File: src/rtl/vram_pkg.sv
// vram_pkg: shared widths, text-screen geometry and the types exchanged
// between the VRAM arbiter, its posted-write FIFO and the CPU bus interface.
package vram_pkg;

    localparam int unsigned VRAM_AW   = 10;   // 1024 character cells
    localparam int unsigned VRAM_DW   = 8;    // one character code per cell
    localparam int unsigned TEXT_COLS = 60;
    localparam int unsigned TEXT_ROWS = 17;   // 60x17 = 1020 cells used

    // One posted CPU write waiting for a free VRAM cycle.
    typedef struct packed {
        logic [VRAM_AW-1:0] adr;
        logic [VRAM_DW-1:0] data;
    } wreq_t;

    // CPU read sequencer.
    typedef enum logic [1:0] {
        R_IDLE  = 2'd0,   // ready for a new CPU access
        R_DRAIN = 2'd1,   // read latched, waiting for FIFO empty and no LCD fetch
        R_DATA  = 2'd2    // read issued last cycle, data on ram_dout now
    } rd_state_t;

    // Which requester issued the read whose data returns next cycle.
    typedef enum logic [1:0] {
        OWN_NONE = 2'd0,
        OWN_LCD  = 2'd1,
        OWN_CPU  = 2'd2
    } owner_t;

endpackage

File: src/rtl/vram_arbiter_if.sv
// vram_arbiter_if: CPU-side access bus of the VRAM arbiter.
//
// Handshake: the CPU raises cpu_req with cpu_we/cpu_adr/cpu_wdata stable and
// holds all of them until it samples cpu_ready high on a rising PixelClk edge;
// that edge is the single transfer point (cpu_req & cpu_ready). The arbiter
// may hold cpu_ready low for any number of cycles. Read data comes back later
// as a one-cycle cpu_rvalid pulse; cpu_rdata keeps its value until the next
// pulse. Only one read is ever outstanding.
interface vram_arbiter_if;
    import vram_pkg::*;

    logic               cpu_req;
    logic               cpu_we;
    logic [VRAM_AW-1:0] cpu_adr;
    logic [VRAM_DW-1:0] cpu_wdata;
    logic               cpu_ready;
    logic               cpu_rvalid;
    logic [VRAM_DW-1:0] cpu_rdata;

    // CPU side drives the request, arbiter side answers it.
    modport master (
        output cpu_req, cpu_we, cpu_adr, cpu_wdata,
        input  cpu_ready, cpu_rvalid, cpu_rdata
    );

    modport slave (
        input  cpu_req, cpu_we, cpu_adr, cpu_wdata,
        output cpu_ready, cpu_rvalid, cpu_rdata
    );

endinterface

File: src/rtl/vram_wfifo.sv
// vram_wfifo: synchronous FIFO of posted VRAM writes. Pointers carry one
// extra MSB so full and empty are told apart without a separate counter;
// both flags come straight from the registered pointers. DEPTH must be a
// power of two so the pointers wrap by natural overflow.
module vram_wfifo
    import vram_pkg::*;
#(
    parameter int unsigned DEPTH = 4
) (
    input  logic  PixelClk,
    input  logic  nRST,
    input  logic  push_i,
    input  wreq_t push_data_i,
    input  logic  pop_i,
    output logic  full_o,
    output logic  empty_o,
    output wreq_t head_o
);

    localparam int unsigned PW = $clog2(DEPTH);

    logic [PW:0] wr_ptr_q, wr_ptr_d;
    logic [PW:0] rd_ptr_q, rd_ptr_d;
    wreq_t       mem_q [DEPTH];
    logic        push_ok;
    logic        pop_ok;

    // Guard against pushing into a full FIFO or popping an empty one.
    always_comb begin
        push_ok  = push_i && !full_o;
        pop_ok   = pop_i && !empty_o;
        wr_ptr_d = wr_ptr_q + {{PW{1'b0}}, push_ok};
        rd_ptr_d = rd_ptr_q + {{PW{1'b0}}, pop_ok};
    end

    // Pointer registers; reset discards every pending entry.
    always_ff @(posedge PixelClk or negedge nRST) begin
        if (!nRST) begin
            wr_ptr_q <= '0;
            rd_ptr_q <= '0;
        end else begin
            wr_ptr_q <= wr_ptr_d;
            rd_ptr_q <= rd_ptr_d;
        end
    end

    // Storage needs no reset: the pointers say which slots are live.
    always_ff @(posedge PixelClk) begin
        if (push_ok) begin
            mem_q[wr_ptr_q[PW-1:0]] <= push_data_i;
        end
    end

    assign empty_o = (wr_ptr_q == rd_ptr_q);
    assign full_o  = (wr_ptr_q[PW] != rd_ptr_q[PW]) &&
                     (wr_ptr_q[PW-1:0] == rd_ptr_q[PW-1:0]);
    assign head_o  = mem_q[rd_ptr_q[PW-1:0]];

endmodule

File: src/rtl/vram_arbiter.sv
// vram_arbiter: shares the single-port text VRAM between the LCD character
// fetcher (hard real-time, always wins its cycle) and the CPU (posted writes
// through a small FIFO, reads issued once that FIFO has drained).
//
// Optional feature macro: VRAM_CLEAR_EN. When defined, a sweep fills every
// VRAM cell with CLEAR_CHAR after reset; clear_busy_o is held high through
// reset and the sweep so the CPU stays locked out until the screen is blank.
module vram_arbiter
    import vram_pkg::*;
#(
    parameter int unsigned   AW          = VRAM_AW,
    parameter int unsigned   DW          = VRAM_DW,
    parameter int unsigned   WFIFO_DEPTH = 4,
    parameter logic [DW-1:0] CLEAR_CHAR  = 8'h20
) (
    input  logic            PixelClk,
    input  logic            nRST,
    // LCD character fetcher
    input  logic            lcd_req_i,
    input  logic [AW-1:0]   lcd_adr_i,
    output logic [DW-1:0]   lcd_dout_o,
    // CPU bus
    vram_arbiter_if.slave   cpu,
    // BSRAM port
    output logic            ram_ce_o,
    output logic            ram_wre_o,
    output logic [AW-1:0]   ram_ad_o,
    output logic [DW-1:0]   ram_din_o,
    input  logic [DW-1:0]   ram_dout_i,
    // Status / debug
    output logic            clear_busy_o,
    output rd_state_t       rd_state_o
);

    // ------------------------------------------------------------------
    // Signals
    // ------------------------------------------------------------------
    wreq_t          fifo_push_data;
    wreq_t          fifo_head;
    logic           fifo_push;
    logic           fifo_pop;
    logic           fifo_full;
    logic           fifo_empty;

    logic           cpu_ready;
    logic           wr_accept;
    logic           rd_accept;
    logic           rd_issue;

    rd_state_t      rd_state_q, rd_state_d;
    logic [AW-1:0]  rd_adr_q, rd_adr_d;
    owner_t         owner_q, owner_d;
    logic [DW-1:0]  cpu_rdata_q, cpu_rdata_d;

    logic           ram_ce_d;
    logic           ram_wre_d;
    logic [AW-1:0]  ram_ad_q, ram_ad_d;
    logic [DW-1:0]  ram_din_d;

    logic           clr_busy;
    logic [AW-1:0]  clr_adr;

    // ------------------------------------------------------------------
    // Optional post-reset clear sweep
    // ------------------------------------------------------------------
`ifdef VRAM_CLEAR_EN
    logic           clr_busy_q, clr_busy_d;
    logic [AW-1:0]  clr_cnt_q, clr_cnt_d;
    logic           clr_wr;

    // The sweep writes whenever the LCD does not own the cycle; it ends
    // after the write to the last address.
    always_comb begin
        clr_wr     = clr_busy_q && !lcd_req_i;
        clr_cnt_d  = clr_cnt_q + {{(AW-1){1'b0}}, clr_wr};
        clr_busy_d = clr_busy_q && !(clr_wr && (&clr_cnt_q));
    end

    // Sweep state restarts from address 0 on every reset.
    always_ff @(posedge PixelClk or negedge nRST) begin
        if (!nRST) begin
            clr_busy_q <= 1'b1;
            clr_cnt_q  <= '0;
        end else begin
            clr_busy_q <= clr_busy_d;
            clr_cnt_q  <= clr_cnt_d;
        end
    end

    assign clr_busy = clr_busy_q;
    assign clr_adr  = clr_cnt_q;
`else
    assign clr_busy = 1'b0;
    assign clr_adr  = '0;
`endif

    // ------------------------------------------------------------------
    // Posted-write FIFO
    // ------------------------------------------------------------------
    // Ready comes only from registered state, so a write offered while the
    // FIFO is full is refused even if an entry leaves in that same cycle.
    always_comb begin
        cpu_ready      = !fifo_full && (rd_state_q == R_IDLE) && !clr_busy;
        wr_accept      = cpu.cpu_req && cpu.cpu_we && cpu_ready;
        rd_accept      = cpu.cpu_req && !cpu.cpu_we && cpu_ready;
        fifo_push      = wr_accept;
        fifo_push_data = '{adr: cpu.cpu_adr, data: cpu.cpu_wdata};
    end

    vram_wfifo #(
        .DEPTH       (WFIFO_DEPTH)
    ) u_wfifo (
        .PixelClk    (PixelClk),
        .nRST        (nRST),
        .push_i      (fifo_push),
        .push_data_i (fifo_push_data),
        .pop_i       (fifo_pop),
        .full_o      (fifo_full),
        .empty_o     (fifo_empty),
        .head_o      (fifo_head)
    );

    // ------------------------------------------------------------------
    // Per-cycle VRAM port grant: LCD, clear sweep, CPU read, FIFO write
    // ------------------------------------------------------------------
    always_comb begin
        ram_ce_d  = 1'b0;
        ram_wre_d = 1'b0;
        ram_ad_d  = ram_ad_q;         // address parks on its last value
        ram_din_d = fifo_head.data;
        owner_d   = OWN_NONE;
        fifo_pop  = 1'b0;
        rd_issue  = 1'b0;
        if (lcd_req_i) begin
            ram_ce_d = 1'b1;
            ram_ad_d = lcd_adr_i;
            owner_d  = OWN_LCD;
        end else if (clr_busy) begin
            ram_ce_d  = 1'b1;
            ram_wre_d = 1'b1;
            ram_ad_d  = clr_adr;
            ram_din_d = CLEAR_CHAR;
        end else if ((rd_state_q == R_DRAIN) && fifo_empty) begin
            // Every earlier write has committed, so the read sees it.
            ram_ce_d = 1'b1;
            ram_ad_d = rd_adr_q;
            owner_d  = OWN_CPU;
            rd_issue = 1'b1;
        end else if (!fifo_empty) begin
            ram_ce_d  = 1'b1;
            ram_wre_d = 1'b1;
            ram_ad_d  = fifo_head.adr;
            ram_din_d = fifo_head.data;
            fifo_pop  = 1'b1;
        end
    end

    // ------------------------------------------------------------------
    // CPU read sequencer
    // ------------------------------------------------------------------
    // Next-state for the read FSM; the address is latched on acceptance so
    // the CPU may change its bus afterwards.
    always_comb begin
        rd_state_d = rd_state_q;
        rd_adr_d   = rd_adr_q;
        unique case (rd_state_q)
            R_IDLE: begin
                if (rd_accept) begin
                    rd_state_d = R_DRAIN;
                    rd_adr_d   = cpu.cpu_adr;
                end
            end
            R_DRAIN: begin
                if (rd_issue) begin
                    rd_state_d = R_DATA;
                end
            end
            R_DATA: begin
                rd_state_d = R_IDLE;
            end
            default: begin
                rd_state_d = R_IDLE;
            end
        endcase
    end

    // Returning read data is taken only when the CPU issued that read, so an
    // LCD fetch never disturbs the CPU's data.
    always_comb begin
        cpu_rdata_d = (owner_q == OWN_CPU) ? ram_dout_i : cpu_rdata_q;
    end

    // State, ownership tag, held read data and parked BSRAM address.
    always_ff @(posedge PixelClk or negedge nRST) begin
        if (!nRST) begin
            rd_state_q  <= R_IDLE;
            rd_adr_q    <= '0;
            owner_q     <= OWN_NONE;
            cpu_rdata_q <= '0;
            ram_ad_q    <= '0;
        end else begin
            rd_state_q  <= rd_state_d;
            rd_adr_q    <= rd_adr_d;
            owner_q     <= owner_d;
            cpu_rdata_q <= cpu_rdata_d;
            ram_ad_q    <= ram_ad_d;
        end
    end

    // ------------------------------------------------------------------
    // Outputs
    // ------------------------------------------------------------------
    // The LCD sees the BSRAM exactly as if it were wired to it directly.
    assign lcd_dout_o     = ram_dout_i;

    assign ram_ce_o       = ram_ce_d;
    assign ram_wre_o      = ram_wre_d;
    assign ram_ad_o       = ram_ad_d;
    assign ram_din_o      = ram_din_d;

    assign cpu.cpu_ready  = cpu_ready;
    assign cpu.cpu_rvalid = (rd_state_q == R_DATA);
    assign cpu.cpu_rdata  = cpu_rdata_d;

    assign clear_busy_o   = clr_busy;
    assign rd_state_o     = rd_state_q;

endmodule

File: src/flat_wrapper.sv
// flat-port wrapper written by rule: the top's interface ports become plain ports
module vram_arbiter_flat import vram_pkg::*;
#(
    parameter int unsigned   AW          = VRAM_AW,
    parameter int unsigned   DW          = VRAM_DW,
    parameter int unsigned   WFIFO_DEPTH = 4,
    parameter logic [DW-1:0] CLEAR_CHAR  = 8'h20
)
  (PixelClk, nRST, lcd_req_i, lcd_adr_i, lcd_dout_o, ram_ce_o, ram_wre_o, ram_ad_o, ram_din_o, ram_dout_i, clear_busy_o, rd_state_o, cpu_cpu_req, cpu_cpu_we, cpu_cpu_adr, cpu_cpu_wdata, cpu_cpu_ready, cpu_cpu_rvalid, cpu_cpu_rdata);
  vram_arbiter_if cpu_i ();
  input  logic PixelClk;
  input  logic nRST;
  input  logic lcd_req_i;
  input  logic [AW-1:0] lcd_adr_i;
  output logic [DW-1:0] lcd_dout_o;
  output logic ram_ce_o;
  output logic ram_wre_o;
  output logic [AW-1:0] ram_ad_o;
  output logic [DW-1:0] ram_din_o;
  input  logic [DW-1:0] ram_dout_i;
  output logic clear_busy_o;
  output rd_state_t rd_state_o;
  input wire logic [$bits(cpu_i.cpu_req)-1:0] cpu_cpu_req;
  input wire logic [$bits(cpu_i.cpu_we)-1:0] cpu_cpu_we;
  input wire logic [$bits(cpu_i.cpu_adr)-1:0] cpu_cpu_adr;
  input wire logic [$bits(cpu_i.cpu_wdata)-1:0] cpu_cpu_wdata;
  output wire logic [$bits(cpu_i.cpu_ready)-1:0] cpu_cpu_ready;
  output wire logic [$bits(cpu_i.cpu_rvalid)-1:0] cpu_cpu_rvalid;
  output wire logic [$bits(cpu_i.cpu_rdata)-1:0] cpu_cpu_rdata;
  assign cpu_i.cpu_req = cpu_cpu_req;
  assign cpu_i.cpu_we = cpu_cpu_we;
  assign cpu_i.cpu_adr = cpu_cpu_adr;
  assign cpu_i.cpu_wdata = cpu_cpu_wdata;
  assign cpu_cpu_ready = cpu_i.cpu_ready;
  assign cpu_cpu_rvalid = cpu_i.cpu_rvalid;
  assign cpu_cpu_rdata = cpu_i.cpu_rdata;
  vram_arbiter #(.AW(AW), .DW(DW), .WFIFO_DEPTH(WFIFO_DEPTH), .CLEAR_CHAR(CLEAR_CHAR)) u_core (.PixelClk(PixelClk), .nRST(nRST), .lcd_req_i(lcd_req_i), .lcd_adr_i(lcd_adr_i), .lcd_dout_o(lcd_dout_o), .cpu(cpu_i), .ram_ce_o(ram_ce_o), .ram_wre_o(ram_wre_o), .ram_ad_o(ram_ad_o), .ram_din_o(ram_din_o), .ram_dout_i(ram_dout_i), .clear_busy_o(clear_busy_o), .rd_state_o(rd_state_o));
endmodule
File: config.mk
export PLATFORM = ihp-sg13g2
export DESIGN_NAME = vram_arbiter_flat
export DESIGN_NICKNAME = d
export VERILOG_FILES = /design/src/rtl/vram_pkg.sv /design/src/rtl/vram_arbiter_if.sv /design/src/rtl/vram_wfifo.sv /design/src/rtl/vram_arbiter.sv /design/src/flat_wrapper.sv
export SDC_FILE = /design/constraint.sdc
export NUM_CORES = 1
export LEC_CHECK = 0
export BUFFER_PORTS_ARGS = -buffer_cell sg13g2_buf_1
export CORE_UTILIZATION = 51
export CTS_CLUSTER_SIZE = 5
export DETAILED_ROUTE_END_ITERATION = 6
export PLACE_DENSITY = 0.78
export SLEW_MARGIN = 20
export SYNTH_ARGS = -nofsm -noshare
export SYNTH_HDL_FRONTEND = slang
export SYNTH_SLANG_ARGS = --single-unit
File: constraint.sdc
create_clock -name PixelClk -period 1.3 [get_ports PixelClk]
set_clock_uncertainty 0.2 [all_clocks]
set_input_delay 0.195 -clock PixelClk [delete_from_list [all_inputs] [get_ports PixelClk]]
set_output_delay 0.195 -clock PixelClk [all_outputs]
set_load 0.1 [all_outputs]
[After elaboration in Yosys (flattened, before gate mapping)]
Memory sizes are Yosys's and may differ from the RTL's.
Index checks and enable logic that the tools add are counted.
Storage, ports and cells
  register bits: 38
  RAM bits: 72
  input port bits: 41
  output and inout bits: 41
  word-level logic and storage cells: 51
  memories: 1
Operators by class
  add/subtract/negate cells: 2
  equality and inequality tests: 8
  multiplexer cells: 18
  reduce and logical (&&, ||, !) cells: 15
Memories
  u_core.u_wfifo.mem_q: words 4, bits a word 18, rd ports 1, clocked after memory_dff 0, wr ports 1, line vram_wfifo.sv:24  | wreq_t mem_q [DEPTH];
Operators by type and width (number)
  $mux 10: 3
  $logic_and 1x1->1: 9
  $mux 1: 9
  $mux 2: 4
  $mux 8: 1
  $add 3x1->3: 2
  $eq 2x2->1 const B: 2
  $ne 2x1->1 const B: 2
  $pmux 2 s2: 1
  $reduce_and 2->1: 2
  $eq 3x3->1: 1
  $logic_not 1->1: 3
  $eq 2x1->1 const B: 1
  $eq 2x2->1: 1
  $logic_not 2->1: 1
  $ne 1x1->1: 1

[Logic depth before layout (Yosys ltp)]
Gate-level depths: netlist of the first run.
  depth in word-level cells: 8
  gate-level depth with buffers: 8

[Cells and area by module]
From an unflattened synthesis of the first run, not the netlist that was laid out.
Second synthesis, totals
  cell total of the unflattened synthesis: 354
  area total of the unflattened synthesis: 9062.9 µm²
By module, submodules not included
  vram_wfifo: instances 1, cells each 212, area an instance 6348.6 µm², sequential area each 3821.1 µm²
  vram_arbiter: instances 1, cells each 142, area an instance 2714.3 µm², sequential area each 1567.6 µm²

[Least setup slack after synthesis of the first run]
OpenSTA, ideal clock, no wires.
  path kind: register -> register
  from: register u_core.rd_state_q[0] (netlist: u_core.rd_state_o[0])
  to: register u_core.ram_ad_q[0]
  library setup time: 0.402 ns
  arrival: 2.076 ns
  required time: 0.698 ns
  path slack: -1.378 ns
  cell stages (with the launch flop): 7
  buffers on the path: 2
  cells stage by stage: dfrbpq_1 > nand2b_1 > buf_1 > buf_1 > nor2b_1 > mux2_1 > a221oi_1
On the way
  longest elaborated chain between the ends: 4
Ends and longest elaborated chain
  start: declaration: line vram_arbiter.sv:50  | rd_state_t rd_state_q, rd_state_d;
  start signal: assignment: line vram_arbiter.sv:202  | rd_state_q <= rd_state_d;
  $eq 2x1->1: line vram_arbiter.sv:143  | end else if ((rd_state_q == R_DRAIN) && fifo_empty) begin
  $logic_and 1x1->1: line vram_arbiter.sv:143
  $mux 10: line vram_arbiter.sv:143
  $mux 10: line vram_arbiter.sv:134  | if (lcd_req_i) begin
  via ram_ad_o[0]: line flat_wrapper.sv:18  | output logic [AW-1:0] ram_ad_o;
  end signal: assignment: line vram_arbiter.sv:206  | ram_ad_q <= ram_ad_d;
  end: declaration: line vram_arbiter.sv:57  | logic [AW-1:0] ram_ad_q, ram_ad_d;
The timed path passes the listed nets, and every way through them passes these cells.
A chain may end at the register's enable or synchronous reset.

[Worst setup path after layout of the first run]
  from: register u_core.u_wfifo.rd_ptr_q[0]
  to: output ram_ad_o[9]
On the way
  longest elaborated chain between the ends: 4
  elaborated cells between the ends (all ways): 6
Ends and longest elaborated chain
  start: declaration: line vram_wfifo.sv:23  | logic [PW:0] rd_ptr_q, rd_ptr_d;
  start signal: assignment: line vram_wfifo.sv:43  | rd_ptr_q <= rd_ptr_d;
  $mem_v2 4x18 / $eq 3x3->1 (equally long branches)
  $mux 10 / $logic_and 1x1->1 (equally long branches): line vram_arbiter.sv:149, vram_arbiter.sv:143
  $mux 10 (*): line vram_arbiter.sv:143
  $mux 10 (*): line vram_arbiter.sv:134
  end: declaration: line flat_wrapper.sv:18
Mark *: on every way between the ends. The rest lies on a longest branch, timed or not.

==> results of run 1 <==
[worst max path at each step]
stage | from | end | slack, ns | cells past startpoint
6_report | u_core.u_wfifo.rd_ptr_q[0]$_DFF_PN0_ | ram_ad_o[9] | -0.62 | 7
3_5_place_dp | u_core.u_wfifo.rd_ptr_q[0]$_DFF_PN0_ | ram_ad_o[0] | -0.17 | 7
3_3_place_gp | u_core.u_wfifo.rd_ptr_q[0]$_DFF_PN0_ | ram_ad_o[0] | -0.17 | 7
5_1_grt | u_core.u_wfifo.rd_ptr_q[0]$_DFF_PN0_ | ram_ad_o[9] | -0.70 | 7
4_1_cts | u_core.u_wfifo.wr_ptr_q[1]$_DFF_PN0_ | ram_ad_o[0] | -0.52 | 7
2_1_floorplan | u_core.u_wfifo.rd_ptr_q[0]$_DFF_PN0_ | u_core.ram_ad_q[0]$_DFF_PN0_ | -1.14 | 6
[synth_stat cells, types with 2 or more instances]
cell,number
buf_1,16
and2_1,4
inv_1,5
mux4_1,18
mux2_1,116
buf_4,5
buf_2,3
dfrbpq_1,110
a221oi_1,2
buf_8,6
nand2_1,2
nor2b_1,7
buf_16,3
nand4_1,5
nor3_1,2
nor2_1,7
xnor2_1,4
xor2_1,6
nand2b_1,2
[power by group]
group          switching, mW  internal [mW]
Combinational           4.03           4.47
Sequential             0.507           6.75
Clock                  0.817           1.05
[repair_timing]
action,4_1_cts,5_1_grt
hold endpoints to repair,104,4
cloned,0,0
pin swaps,2,10
endpoints found under the setup margin,117,126
setup buffers,14,16
gates resized for setup,39,22
[cell type report]
| type | count | share of cell area (%) |
|---|---|---|
| clock buffers | 30 | 3.72 |
| clock inverters | 2 | 0.0834 |
| inverters | 5 | 0.208 |
| multi-input cells | 180 | 25.4 |
| flip-flops and latches | 110 | 41.3 |
| tie cells | 73 | 4.06 |
| repair buffers | 197 | 25.2 |
[registers in the layout (all words and copies together) (netlist names)]
register / cells
u_core.u_wfifo.rd_ptr_q: 3
u_core.owner_q: 2
u_core.rd_adr_q: 10
u_core.rd_state_o: 2
u_core.cpu_rdata_q: 8
u_core.u_wfifo.mem_q: 72
u_core.u_wfifo.wr_ptr_q: 3
u_core.ram_ad_q: 10
[kinds of logic (layout without fill, tap and decap cells)]
group / count (synthesis) / count (layout) / share of synthesized area [%]
multiplexers: 134 / 134 / 30.3
flip-flops: 110 / 110 / 58.5
buffers and inverters: 38 / 234 / 5.66
AND/OR/NAND/NOR: 33 / 33 / 3.35
XOR/XNOR: 10 / 10 / 1.58
AO/OA/AOI/OAI: 3 / 3 / 0.414
other: 2 / 73 / 0.158
[per-layer routing]
metal   vias to the layer above  GRT usage (%)  routed length (microns)  part of all wire (%)
Metal1                     1737              -                        -                     -
Metal2                     1535           20.2                     9960                    57
Metal3                       58           12.6                     7040                    40
Metal4                        0          0.127                      486                   2.8
Metal5                        -              0                        0                     0
[through the flow]
stage / instances / area (sq um)
5_1_grt: 597 / 13100
2_1_floorplan: 401 / 9860
3_3_place_gp: 512 / 11300
6_report: 597 / 13100
3_5_place_dp: 512 / 11300
4_1_cts: 593 / 12800
==> results.md, run 1 <==
Outcome:
- The flow ran to the end, but the final reports show violations.
- The checks that failed: hold timing, fanout limit, setup timing.

Placed design:
- Input and output buffers added on the ports amount to 80.
- The worst slack at placement is -0.173 ns.
- The HPWL after detailed placement is around 12000 microns.
- At the end of routability-driven placement, the weighted congestion stood at roughly 0.49.

Global route:
- The number of antenna violations at the first check in global routing is 0.
- The via count of the first global-routing pass is 3709.
- The wire length of the first global-routing pass is ~26000 microns.
- Entering global routing, the biggest net connects 17 pins.
- Global routing used between 8 and 9% of the available tracks across all layers.
- The total overflow left after global routing is 0.

STA:
- The worst pin sits at a relative slew slack of approximately nine tenths.
- The post-route setup TNS is -18.51 ns.
- The final-report max-slew violation count is 0.
- The number of max-fanout violations in the final report is 1.
- After layout, the worst setup slack is -0.619 ns.
- The final critical path takes up 148% of the cycle.
- For this run, the top clock speed supported by timing is between 0.5 and 0.6 GHz.
- The count of final hold-check violations is 3.
- The final count of negative-setup-slack endpoints is around 120.
- Setup repair after global routing could not meet its margin everywhere.
- The worst path in the final design needs a cycle of between 1.5 and 2 ns, including I/O delays and setup.
- For the pin with the worst max-slew slack, the measured transition is about 0.26 ns.
- On the final layout, the worst hold slack is -0.0890 ns.

Floorplanning:
- The y dimension of the die is between 150 and 200 microns.
- The design received a total of 0 well taps at floorplan.
- The number of primary I/O pins is just over 80.
- After floorplanning, the core was sized to cover approximately 18000 sq um.
- In this run the horizontal extent of the chip is 169 microns.
- The area of the die is between 20000 and 30000 sq um.
- The starting utilization of the core area is between 50% and 60%.
- The initialized floorplan defines 35 standard-cell rows.

Setup path:
- The critical path buffer and inverter count is 3.
- The signal on the critical path passes through xor2_1 > nor3_2 > buf_8 > mux2_1 > a221oi_1 > buf_2 > buf_16.
- The minimum setup slack among reg-to-reg paths is -0.15 ns.
- STA puts the critical path data arrival time at approximately 1.5 ns.
- STA classifies the critical path endpoint as an output port.
- The worst reg2reg path startpoint is u_core.u_wfifo.rd_ptr_q[0]$_DFF_PN0_.
- The largest individual stage delay along the critical path comes from the cell dfrbpq_2.
- The endpoint required time on the critical path is roughly 0.90 ns.
- On the worst path, the slowest cell contributes a delay of about 0.20 ns.
- Grouping stages by cell kind, the critical path spends the most delay in buffers and inverters.
- The number of cells on the worst reg-to-reg path is 6.
- STA classifies the critical path startpoint as a register.
- Along the worst path, the maximum fanout reaches 6.
- The critical path in this run is classified as register to output port.
- The reg-to-reg critical path endpoint is u_core.u_wfifo.mem_q[3][14]$_DFFE_PP_.

Logic synthesis:
- For this run, the number of Yosys warnings is 1.
- The cell taking the most area after synthesis is dfrbpq_1.
- The synthesized area is between 9000 and 10000 sq um.
- The mean post-synth cell area is around 28 sq um.
- The flip-flop and latch count after synthesis is 110.
- After technology mapping, the gate count stands at 330.
- The most instantiated flip-flop cell in the synthesis netlist is dfrbpq_1.
- The portion of synthesized cell area occupied by the leading cell type is between 50% and 60%.
- The synthesized netlist contains 26 unique library cells.
- The part of the Yosys area used for sequential elements is 58.5%.
- By area the synthesized netlist is led by dfrbpq_1, mux2_1, mux4_1, buf_8, buf_16.

Power:
- The overall power of the completed layout is roughly 18 mW.
- IR analysis of the VDD net gives a maximum drop of roughly 24 mV.
- The areal power density over the cells is ~1300 nW/um^2.
- The analysis attributes to cell leakage a power of about 440 nW.

Route:
- The vias after detailed routing is between 3k and 4k.
- The wire length per cell is between 20 and 30 microns.
- The total wire length is 17500 microns.
- The antenna violation net count after detailed routing is 0.
- For this run, design rule violations remaining after detail routing come to 0.
- The first routing iteration left approximately 150 violations.
- Using the TritonRoute via totals, the vias-per-cell ratio works out to ~5.6.
- The length of the first detailed-routing pass in iterations is 4.

Final layout:
- Leaving out fill and tap cells, the most frequent cell in the layout is mux2_1.
- Cells fill roughly 74% of the core in the end.
- Registers take approximately 5400 sq um.
- The area of combinational cells with multiple inputs is approximately 3300 sq um.
- In the layout the commonest cells are mux2_1, dfrbpq_1, buf_1.
- Fill cells in the final layout number around 630.
- The post-route netlist has between 20 and 25% of its cells at a drive strength greater than 1.
- The number of antenna diodes in the final layout is 0.
- The area growth from synthesis to layout is 41.8%.
- After the last flow step, the layout net total stands at ~630.

Hold path:
- The worst hold path was traced through 2 stages.
- The end point of the most critical hold path is u_core.ram_ad_q[2]$_DFF_PN0_.
- The min-delay analysis places its worst path in the category input port to register.
- The worst hold path begins at lcd_adr_i[2].

Clock tree:
- Counting the buffers created by CTS gives 17.
- The clock latency on the worst-skew pair is approximately 0.34 ns.
- In this run, post-CTS hold repair placed 35 buffers.
- TritonCTS built the clock tree.
- The largest buffer count on any clock path is 2.
- Clock-pin slew was measured on the worst setup and hold paths at 0.04 ns.
- The depth of the CTS H-tree is 4.
- The clock root buffer is buf_4.
- The number of clock sinks seen by CTS is 110.

Flow run:
- The max-cap violation count is 0.
Power figures use the tool's default switching activity.
==> inputs of run 2 (changes only) <==
--- a/config.mk
+++ b/config.mk
@@ -10,7 +10,9 @@
 export CTS_CLUSTER_SIZE = 5
 export DETAILED_ROUTE_END_ITERATION = 6
 export PLACE_DENSITY = 0.78
+export SKIP_LAST_GASP = 1
 export SLEW_MARGIN = 20
 export SYNTH_ARGS = -nofsm -noshare
 export SYNTH_HDL_FRONTEND = slang
+export SYNTH_HIERARCHICAL = 1
 export SYNTH_SLANG_ARGS = --single-unit
==> run 2 against run 1 <==
  * The run still ends with hold timing, fanout limit, setup timing unresolved
  * Clock power is 2% higher
  * Utilization is 1.9 points higher
  * Sequential share of layout area is 0.48 points higher
  * Synthesized area is 1.6% lower
  * Critical path type is now register to register
==> results.md, run 2 <==
Logic synthesis:
- The synthesized area is 9060 sq um.
- The synthesized netlist devotes around 1.6% of its cell area to XOR and XNOR gates.
- The post-synthesis instance total is around 350.
- Sequential cells were found to cover about 59% of the synthesized design area.
- Summed over its instances, the top area cell type makes up roughly 59% of the synthesized netlist area.
- The main combinational cell family by area after synthesis is multiplexers.
- The share of synthesized area spent on multiplexers is roughly a quarter.
- Sorting the synthesized cells by area gives the leading types as dfrbpq_1, mux2_1, mux4_1, a221oi_1, buf_1.
- The compound-cell area share of the yosys netlist is approximately 2.8%.
- The number of warning messages in the yosys log is 5.
- The mean post-synth cell area is 25.6 sq um.
- Counting flops and latches in the post-synthesis netlist gives between 100 and 150.
- The commonest cells after synthesis are dfrbpq_1, mux2_1, mux4_1.
- The cell with the most instances after synthesis is dfrbpq_1.
- For this run, the leading register cell type out of synthesis is dfrbpq_1.
- The number of different library cells used by synthesis comes to 29.
- The biggest area contributor in the post-synthesis netlist is dfrbpq_1.
- Of the total synthesized cell area, the portion taken by AND, OR, NAND and NOR gates is under 10%.

Global route:
- The number of antenna violations at the first check in global routing is 0.
- The via count of the first global-routing pass was between 3k and 4k.
- In the global route stage, overall resource usage came out at between 8 and 9%.
- Entering global routing, the biggest net connects 17 pins.
- The wire length of the first global-routing pass is ~27000 microns.
- The overall overflow remaining after global route is 0.

Clock tree:
- Clock-pin slew was measured on the worst setup and hold paths at ~0.040 ns.
- The clock tree from TritonCTS is built.
- The clock root buffer is buf_4.
- The H-tree was split into 4 levels.
- Buffers inserted during clock tree synthesis total 17.
- The largest buffer count on any clock path is 2.
- The tree built by TritonCTS fans out to between 100 and 150 sinks.
- The clock latency on the worst-skew pair is 0.35 ns.

Power:
- The worst voltage drop across the vdd grid is between 10 and 15 mV.
- Sequential cells account for 41.2% of the total power.
- The areal power density over the cells is about 1400 nW/um^2.
- The switching portion of total power is 31.9%.
- The leakage power is ~400 nW.
- The portion of total power attributed to combinational logic is 48.1%.
- The power dissipated by switching net loads is ~5.7 mW.
- The share of total power in the clock network is between 10% and 20%.
- Internal power comes to around 12 mW.

Floorplanning:
- The starting utilization of the core area is 53.0%.
- The area of the die is ~28000 sq um.
- The number of primary I/O pins is about 80.
- The floorplan die width is approximately 170 microns.
- The floorplan row count is 34.
- In this run the vertical extent of the chip is about 170 microns.
- The area of the core is approximately 17000 sq um.
- The flow inserted 0 tap cells.

STA:
- For the pin with the worst max-slew slack, the measured transition is approximately 0.24 ns.
- The final count of negative-setup-slack endpoints is 129.
- The smallest hold slack is -0.126 ns.
- The post-route setup TNS is -49.24 ns.
- In this run the tightest slew margin relative to its limit is approximately nine tenths.
- Of the available clock period, the critical path in the final layout requires 156%.
- Once routing completed, OpenROAD measured the worst setup slack at -0.726 ns.
- The maximum frequency from static timing analysis is between 0.4 and 0.5 GHz.
- The final-report max-slew violation count is 0.
- Setup repair after global routing could not meet its margin everywhere.
- Counting I/O delays and the setup requirement, the final critical path takes between 2 and 2.5 ns.
- The number of max-fanout violations in the final report came to 1.
- The count of final hold-check violations came to 11.

Final layout:
- The area of combinational cells with multiple inputs is 3260 sq um.
- In the final design database the tool counted 670 nets.
- Leaving out fill and tap cells, the most frequent cell in the layout is buf_1.
- The register with the most flip-flops in the layout has a little over 70 of them.
- Fill cells in the final layout number about 600.
- The final core area utilization is around three quarters.
- The share of cells above drive strength 1 is 20.1%.
- Leaving out fill and tap cells, the most frequent cells in the layout are buf_1, dfrbpq_1, mux2_1.
- The sequential cells in the finished layout cover a total of between 5000 and 6000 sq um.
- The final antenna diode count is 0.
- The area growth from synthesis to layout is 42.5%.

Setup path:
- STA classifies the critical path endpoint as a register.
- The critical path is of the register to register type.
- The kind of start point of the critical path is a register.
- The maximum net fanout on the critical path is 8.
- The endpoint required time on the critical path is 1.34 ns.
- The arrival time reported for the critical path endpoint is 2.07 ns.

Route:
- For this run, design rule violations remaining after detail routing come to 0.
- The length of the first detailed-routing pass in iterations is 4.
- Using the TritonRoute via totals, the vias-per-cell ratio works out to around 5.6.
- The total wire length is 17800 microns.
- The detail route stage leaves a number of antenna-violating nets equal to 0.
- The first routing iteration left around 150 violations.
- The wire length per cell is 27.7 microns.
- The routed layout has roughly 3.6k vias.

Outcome:
- The final reports fail on hold timing, fanout limit, setup timing.
- The flow ran to the end, but the final reports show violations.

Hold path:
- In this run the worst hold path is classified as input port to register.

Placed design:
- The number of buffer cells added on primary ports is 80.
- The estimated wirelength of the detail-placed design is approximately 12000 microns.
- The final weighted congestion in routability-driven placement is about 0.46.
- OpenSTA, run right after detailed placement, puts the worst setup slack at -0.376 ns.

Flow run:
- The max-cap violation count is 0.
run 2: layer usage:
| metal | track usage, % | wire length, microns | up-vias |
|---|---|---|---|
| Metal4 | 0.0964 | 499 | 0 |
| Metal2 | 23.3 | 10200 | 1673 |
| Metal3 | 12.3 | 7080 | 80 |
| Metal1 | - | - | 1854 |
| Metal5 | 0 | 0 | - |
run 2: power groups by stage:
stage          combinational, mW  clock [mW]  sequential, mW
5_1_grt                     9.05        2.06            7.49
6_report                    8.62        1.90            7.39
3_3_place_gp                7.36           0            7.34
2_1_floorplan               5.07           0            7.31
4_1_cts                     8.19        1.90            7.35
3_5_place_dp                7.47           0            7.40
run 2: metrics by stage:
stage	power, mW	cell area (sq um)	hold WS, ns	cells
6_report	17.9	12900	-0.126	642
5_1_grt	18.6	12900	-0.143	642
4_1_cts	17.4	12500	-0.141	623
3_5_place_dp	14.9	11100	0.109	535
3_3_place_gp	14.7	11100	0.108	535
2_1_floorplan	12.4	9770	0.0272	425
run 2: critical path, cell delays in order (launching register included):
cell and delay [ns]:
dfrbpq_1 0.21, xnor2_1 0.12, nand3_1 0.15, inv_2 0.11
nor2b_2 0.14, and2_2 0.12, buf_8 0.08, a221oi_1 0.08
buf_2 0.11, buf_1 0.07, buf_1 0.07, buf_1 0.07
buf_1 0.06, buf_1 0.06, buf_1 0.07, buf_1 0.08
buf_1 0.07, buf_1 0.07
run 2: worst paths after layout:
check	start	to	slack [ns]	cells past startpoint
setup / recovery	u_core/u_wfifo/rd_ptr_q[1]$_DFF_PN0_	u_core/ram_ad_q[8]$_DFF_PN0_	-0.73	17
hold / removal	lcd_adr_i[9]	u_core/ram_ad_q[9]$_DFF_PN0_	-0.13	3
setup reg to reg	u_core/u_wfifo/rd_ptr_q[1]$_DFF_PN0_	u_core/ram_ad_q[8]$_DFF_PN0_	-0.73	17
hold reg to reg	u_core/u_wfifo/mem_q[3][7]$_DFFE_PP_	u_core/u_wfifo/mem_q[3][7]$_DFFE_PP_	0.12	1
max in group asynchronous	nRST	u_core/rd_adr_q[6]$_DFFE_PN0P_	0.69	2
min in group asynchronous	nRST	u_core/rd_adr_q[9]$_DFFE_PN0P_	0.03	1
run 2: cell families after synthesis:
kind of cell | count (synthesis)
AO/OA/AOI/OAI | 22
XOR/XNOR | 10
buffers and inverters | 46
flip-flops | 110
multiplexers | 108
other | 2
AND/OR/NAND/NOR | 56
run 2: repair_timing:
action                     CTS  global route
pin swaps                   18            21
setup endpoints to repair  124           133
hold buffers                22             3
resized for setup           30            27
setup buffers               54            27
hold endpoints to repair   100            14
run 2: final cells by class:
type / count / area share, %
inverters: 15 / 0.646
repair buffers: 216 / 24.3
flip-flops and latches: 110 / 41.8
clock buffers: 30 / 3.77
clock inverters: 2 / 0.0843
tie cells: 73 / 4.10
multi-input cells: 196 / 25.2
==> inputs of run 3 (changes only) <==
--- a/config.mk
+++ b/config.mk
@@ -16,3 +16,4 @@
 export SYNTH_HDL_FRONTEND = slang
 export SYNTH_HIERARCHICAL = 1
 export SYNTH_SLANG_ARGS = --single-unit
+export TNS_END_PERCENT = 10
==> run 3 against run 2 <==
  * The run still ends with hold timing, fanout limit, setup timing unresolved
  * Power fell by 4.2%
  * Final area is 5.6% lower
  * Cell count down 3.7%
  * Sequential share of layout area is 2.5 points higher
  * Utilization is 4.2 points lower
  * Count of clock-buffer cells in the layout unchanged
  * Critical path type is now register to output port
  * Largest cell class unchanged
==> results.md, run 3 (synthesis results as in run 2) <==
Clock tree:
- CTS placed an instance of buf_4 at the clock tree root.
- The number of clock sinks seen by CTS is 110.
- The number of clock buffers added by TritonCTS is 17.
- The largest buffer count on any clock path is 2.
- The depth of the CTS H-tree is 4.
- The clock tree from TritonCTS is built.
- The clock latency on the worst-skew pair is ~0.34 ns.
- The clock-pin slew on the worst setup and hold paths is around 0.040 ns.

STA:
- Adding up every negative setup slack in the final design gives -52.73 ns.
- Setup repair after global routing could not meet its margin everywhere.
- The number of max-fanout violations in the final report is 1.
- The actual slew at the worst max-slew pin is between 0.2 and 0.3 ns.
- The headroom to the max-slew limit is 88.3%.
- The final-report max-slew violation count is 0.
- Setup violations remaining at the end of the flow were counted as 130.
- On the final layout, the worst hold slack is -0.138 ns.
- The maximum frequency from static timing analysis is a little under 0.5 GHz.
- The time the final worst path needs with I/O delays and setup is around 2.1 ns.
- The final cycle utilization of the critical path is 160%.
- After layout, the worst setup slack is -0.774 ns.
- The count of final hold-check violations came to 16.

Setup path:
- The slowest stage cell on the critical path is dfrbpq_2.
- The endpoint class of the critical path is an output port.
- On the worst path, the slowest cell contributes a delay of 0.20 ns.
- The kind of cell with the highest combined delay along the critical path is buffers and inverters.
- The category of the critical setup timing path is register to output port.
- STA classifies the critical path startpoint as a register.
- The arrival time reported for the critical path endpoint is roughly 1.7 ns.
- The critical path buffer and inverter count is 5.
- Traced cell by cell, the critical path runs through xnor2_1 > buf_1 > nand3_1 > inv_2 > nor2b_2 > and2_2 > buf_8 > a221oi_1 > buf_2 > buf_16.
- Of all nets on the critical path, the largest fanout is 8.
- At the worst endpoint, the required time is 0.90 ns.

Placed design:
- After detailed placement, the design holds a cell count of 540.
- The final weighted congestion in routability-driven placement is 0.490.
- Buffers placed on the I/O ports in this run total 80.
- Detailed placement ended at an HPWL of 12200 microns.
- The worst slack at placement is -0.405 ns.

Route:
- The first detailed-routing pass ran for 4 iterations.
- The number of vias per cell after detailed routing is between 5 and 6.
- In this run the remaining antenna-violating nets after routing total 0.
- The vias after detailed routing is between 3k and 4k.
- After detailed routing, the average wire length per cell comes to roughly 27 microns.
- In this run, the number of DRC markers left after iteration 0 of detailed routing was 177.
- The total wire length is 16600 microns.
- In the routed design, unresolved DRC markers number 0.

Power:
- The internal power summed over all cells is between 10 and 15 mW.
- The power dissipated by switching net loads is between 5 and 6 mW.
- The worst voltage drop across the vdd grid is 12.3 mV.
- The sequential share of power is between 40 and 50%.
- Net switching is about a third of the power.
- The leakage power is 414 nW.
- The areal power density over the cells is about 1400 nW/um^2.
- The portion of total power attributed to combinational logic is between 40% and 50%.
- The share of total power in the clock network is 10.8%.

Global route:
- The global-route Metal3 utilization is about an eighth.
- Across every metal layer, demand over resource in global routing totals between 8 and 9%.
- The Metal4 usage in global routing is 0%.
- The global-route Metal2 utilization is approximately 22%.
- The via count of the first global-routing pass is between 3k and 4k.
- Entering global routing, the biggest net connects 17 pins.
- The overall overflow remaining after global route is 0.
- The first global-routing pass estimated 26200 microns of wire.
- The number of antenna violations at the first check in global routing was 0.
- In this run the most used layer during global routing was Metal2.

Flow run:
- The max-cap violation count is 0.

Final layout:
- The register with the most flip-flops in the layout has 72 of them.
- The area growth from synthesis to layout is 34.5%.
- The final non-filler cell total is around 620.
- For this run, the post-layout net count is around 650.
- In the final layout, the share of cells above drive strength 1 is 16.5%.
- The most common library cell in the layout ignoring fill and taps is buf_1.
- Leaving out fill and tap cells, the most frequent cells in the layout are buf_1, dfrbpq_1, mux2_1.
- The final antenna diode count is 0.

Floorplanning:
- The initial utilization of the core area, before any placement, comes to a little over half.
- The well-tap cell count is 0.
- Measured along the y axis, the die boundary spans around 170 microns.
- The floorplan row count is 34.
- The area of the core is between 15000 and 20000 sq um.
- For this design the top-level I/O count stands at 82.
- In this run the horizontal extent of the chip is 168 microns.
- The area of the die is around 28000 sq um.

Outcome:
- The flow ran to the end, but the final reports show violations.
- The final reports fail on hold timing, fanout limit, setup timing.

Hold path:
- The class of the most critical hold timing path is input port to register.
==> run 3: cell types whose count changed in the layout (fill, tap and decap cells not counted), moves of 2 or more <==
cell           change
buf_16             -9
buf_8              -9
dlygate4sd3_1      -3
buf_2              -2
==> run 3: layer usage <==
metal,part of all wire (%),wire length (microns),vias up
Metal1,-,-,1804
Metal2,57,9500,1563
Metal3,41,6840,63
Metal4,1.8,307,0
Metal5,0,0,-
==> run 3: cell type report <==
cell class / instances / area [sq um]
Clock buffer: 30 / 486
Clock inverter: 2 / 10.9
Fill cell: 700 / 4900
Inverter: 15 / 83.5
Multi-Input combinational cell: 196 / 3240
Sequential cell: 110 / 5400
Tie cell: 73 / 530
Timing Repair Buffer: 192 / 2440
==> run 3: worst paths after layout <==
check	from	end	slack [ns]	depth (start not counted)
max	u_core/u_wfifo/rd_ptr_q[1]$_DFF_PN0_	ram_ad_o[7]	-0.77	10
min	lcd_adr_i[3]	u_core/ram_ad_q[3]$_DFF_PN0_	-0.14	3
max reg2reg	u_core/u_wfifo/rd_ptr_q[1]$_DFF_PN0_	u_core/ram_ad_q[7]$_DFF_PN0_	-0.61	15
min reg2reg	u_core/u_wfifo/mem_q[0][6]$_DFFE_PP_	u_core/u_wfifo/mem_q[0][6]$_DFFE_PP_	0.12	1
max in group asynchronous	nRST	u_core/u_wfifo/wr_ptr_q[0]$_DFF_PN0_	0.26	4
min in group asynchronous	nRST	u_core/ram_ad_q[9]$_DFF_PN0_	0.29	2
==> run 3: power by group through the flow <==
stage | sequential (mW) | combinational [mW] | clock, mW
floorplan | 7.31 | 5.03 | 0
global route | 7.47 | 8.34 | 2.02
global placement | 7.33 | 7.33 | 0
detailed placement | 7.40 | 7.44 | 0
finish | 7.36 | 7.94 | 1.86
CTS | 7.35 | 7.87 | 1.89
==> run 3: worst register-to-register path, stage by stage (launching register included) <==
cell      delay [ns]
dfrbpq_2        0.20
xnor2_1         0.12
buf_1           0.11
nand3_1         0.12
inv_2           0.10
nor2b_2         0.14
and2_2          0.13
buf_8           0.09
a221oi_1        0.11
buf_1           0.10
buf_1           0.07
buf_1           0.07
buf_1           0.07
buf_1           0.06
buf_1           0.06
buf_1           0.06
==> run 3: what timing repair did <==
item / 4_1_cts / 5_1_grt
gates resized for setup: 12 / 9
endpoints found under the hold margin: 107 / 19
setup buffers: 32 / 10
setup endpoints to repair: 123 / 133
hold buffers: 21 / 1
cloned: 0 / 0
pin swaps: 10 / 10
==> run 3: metrics by stage <==
step / instance area [sq um] / utilization [%] / total power [mW]
floorplan: 9670 / - / 12.3
CTS: 12200 / 71.3 / 17.1
detailed placement: 11100 / 64.7 / 14.8
global route: 12200 / 71.3 / 17.8
global placement: 11100 / 64.7 / 14.7
finish: 12200 / 71.3 / 17.2
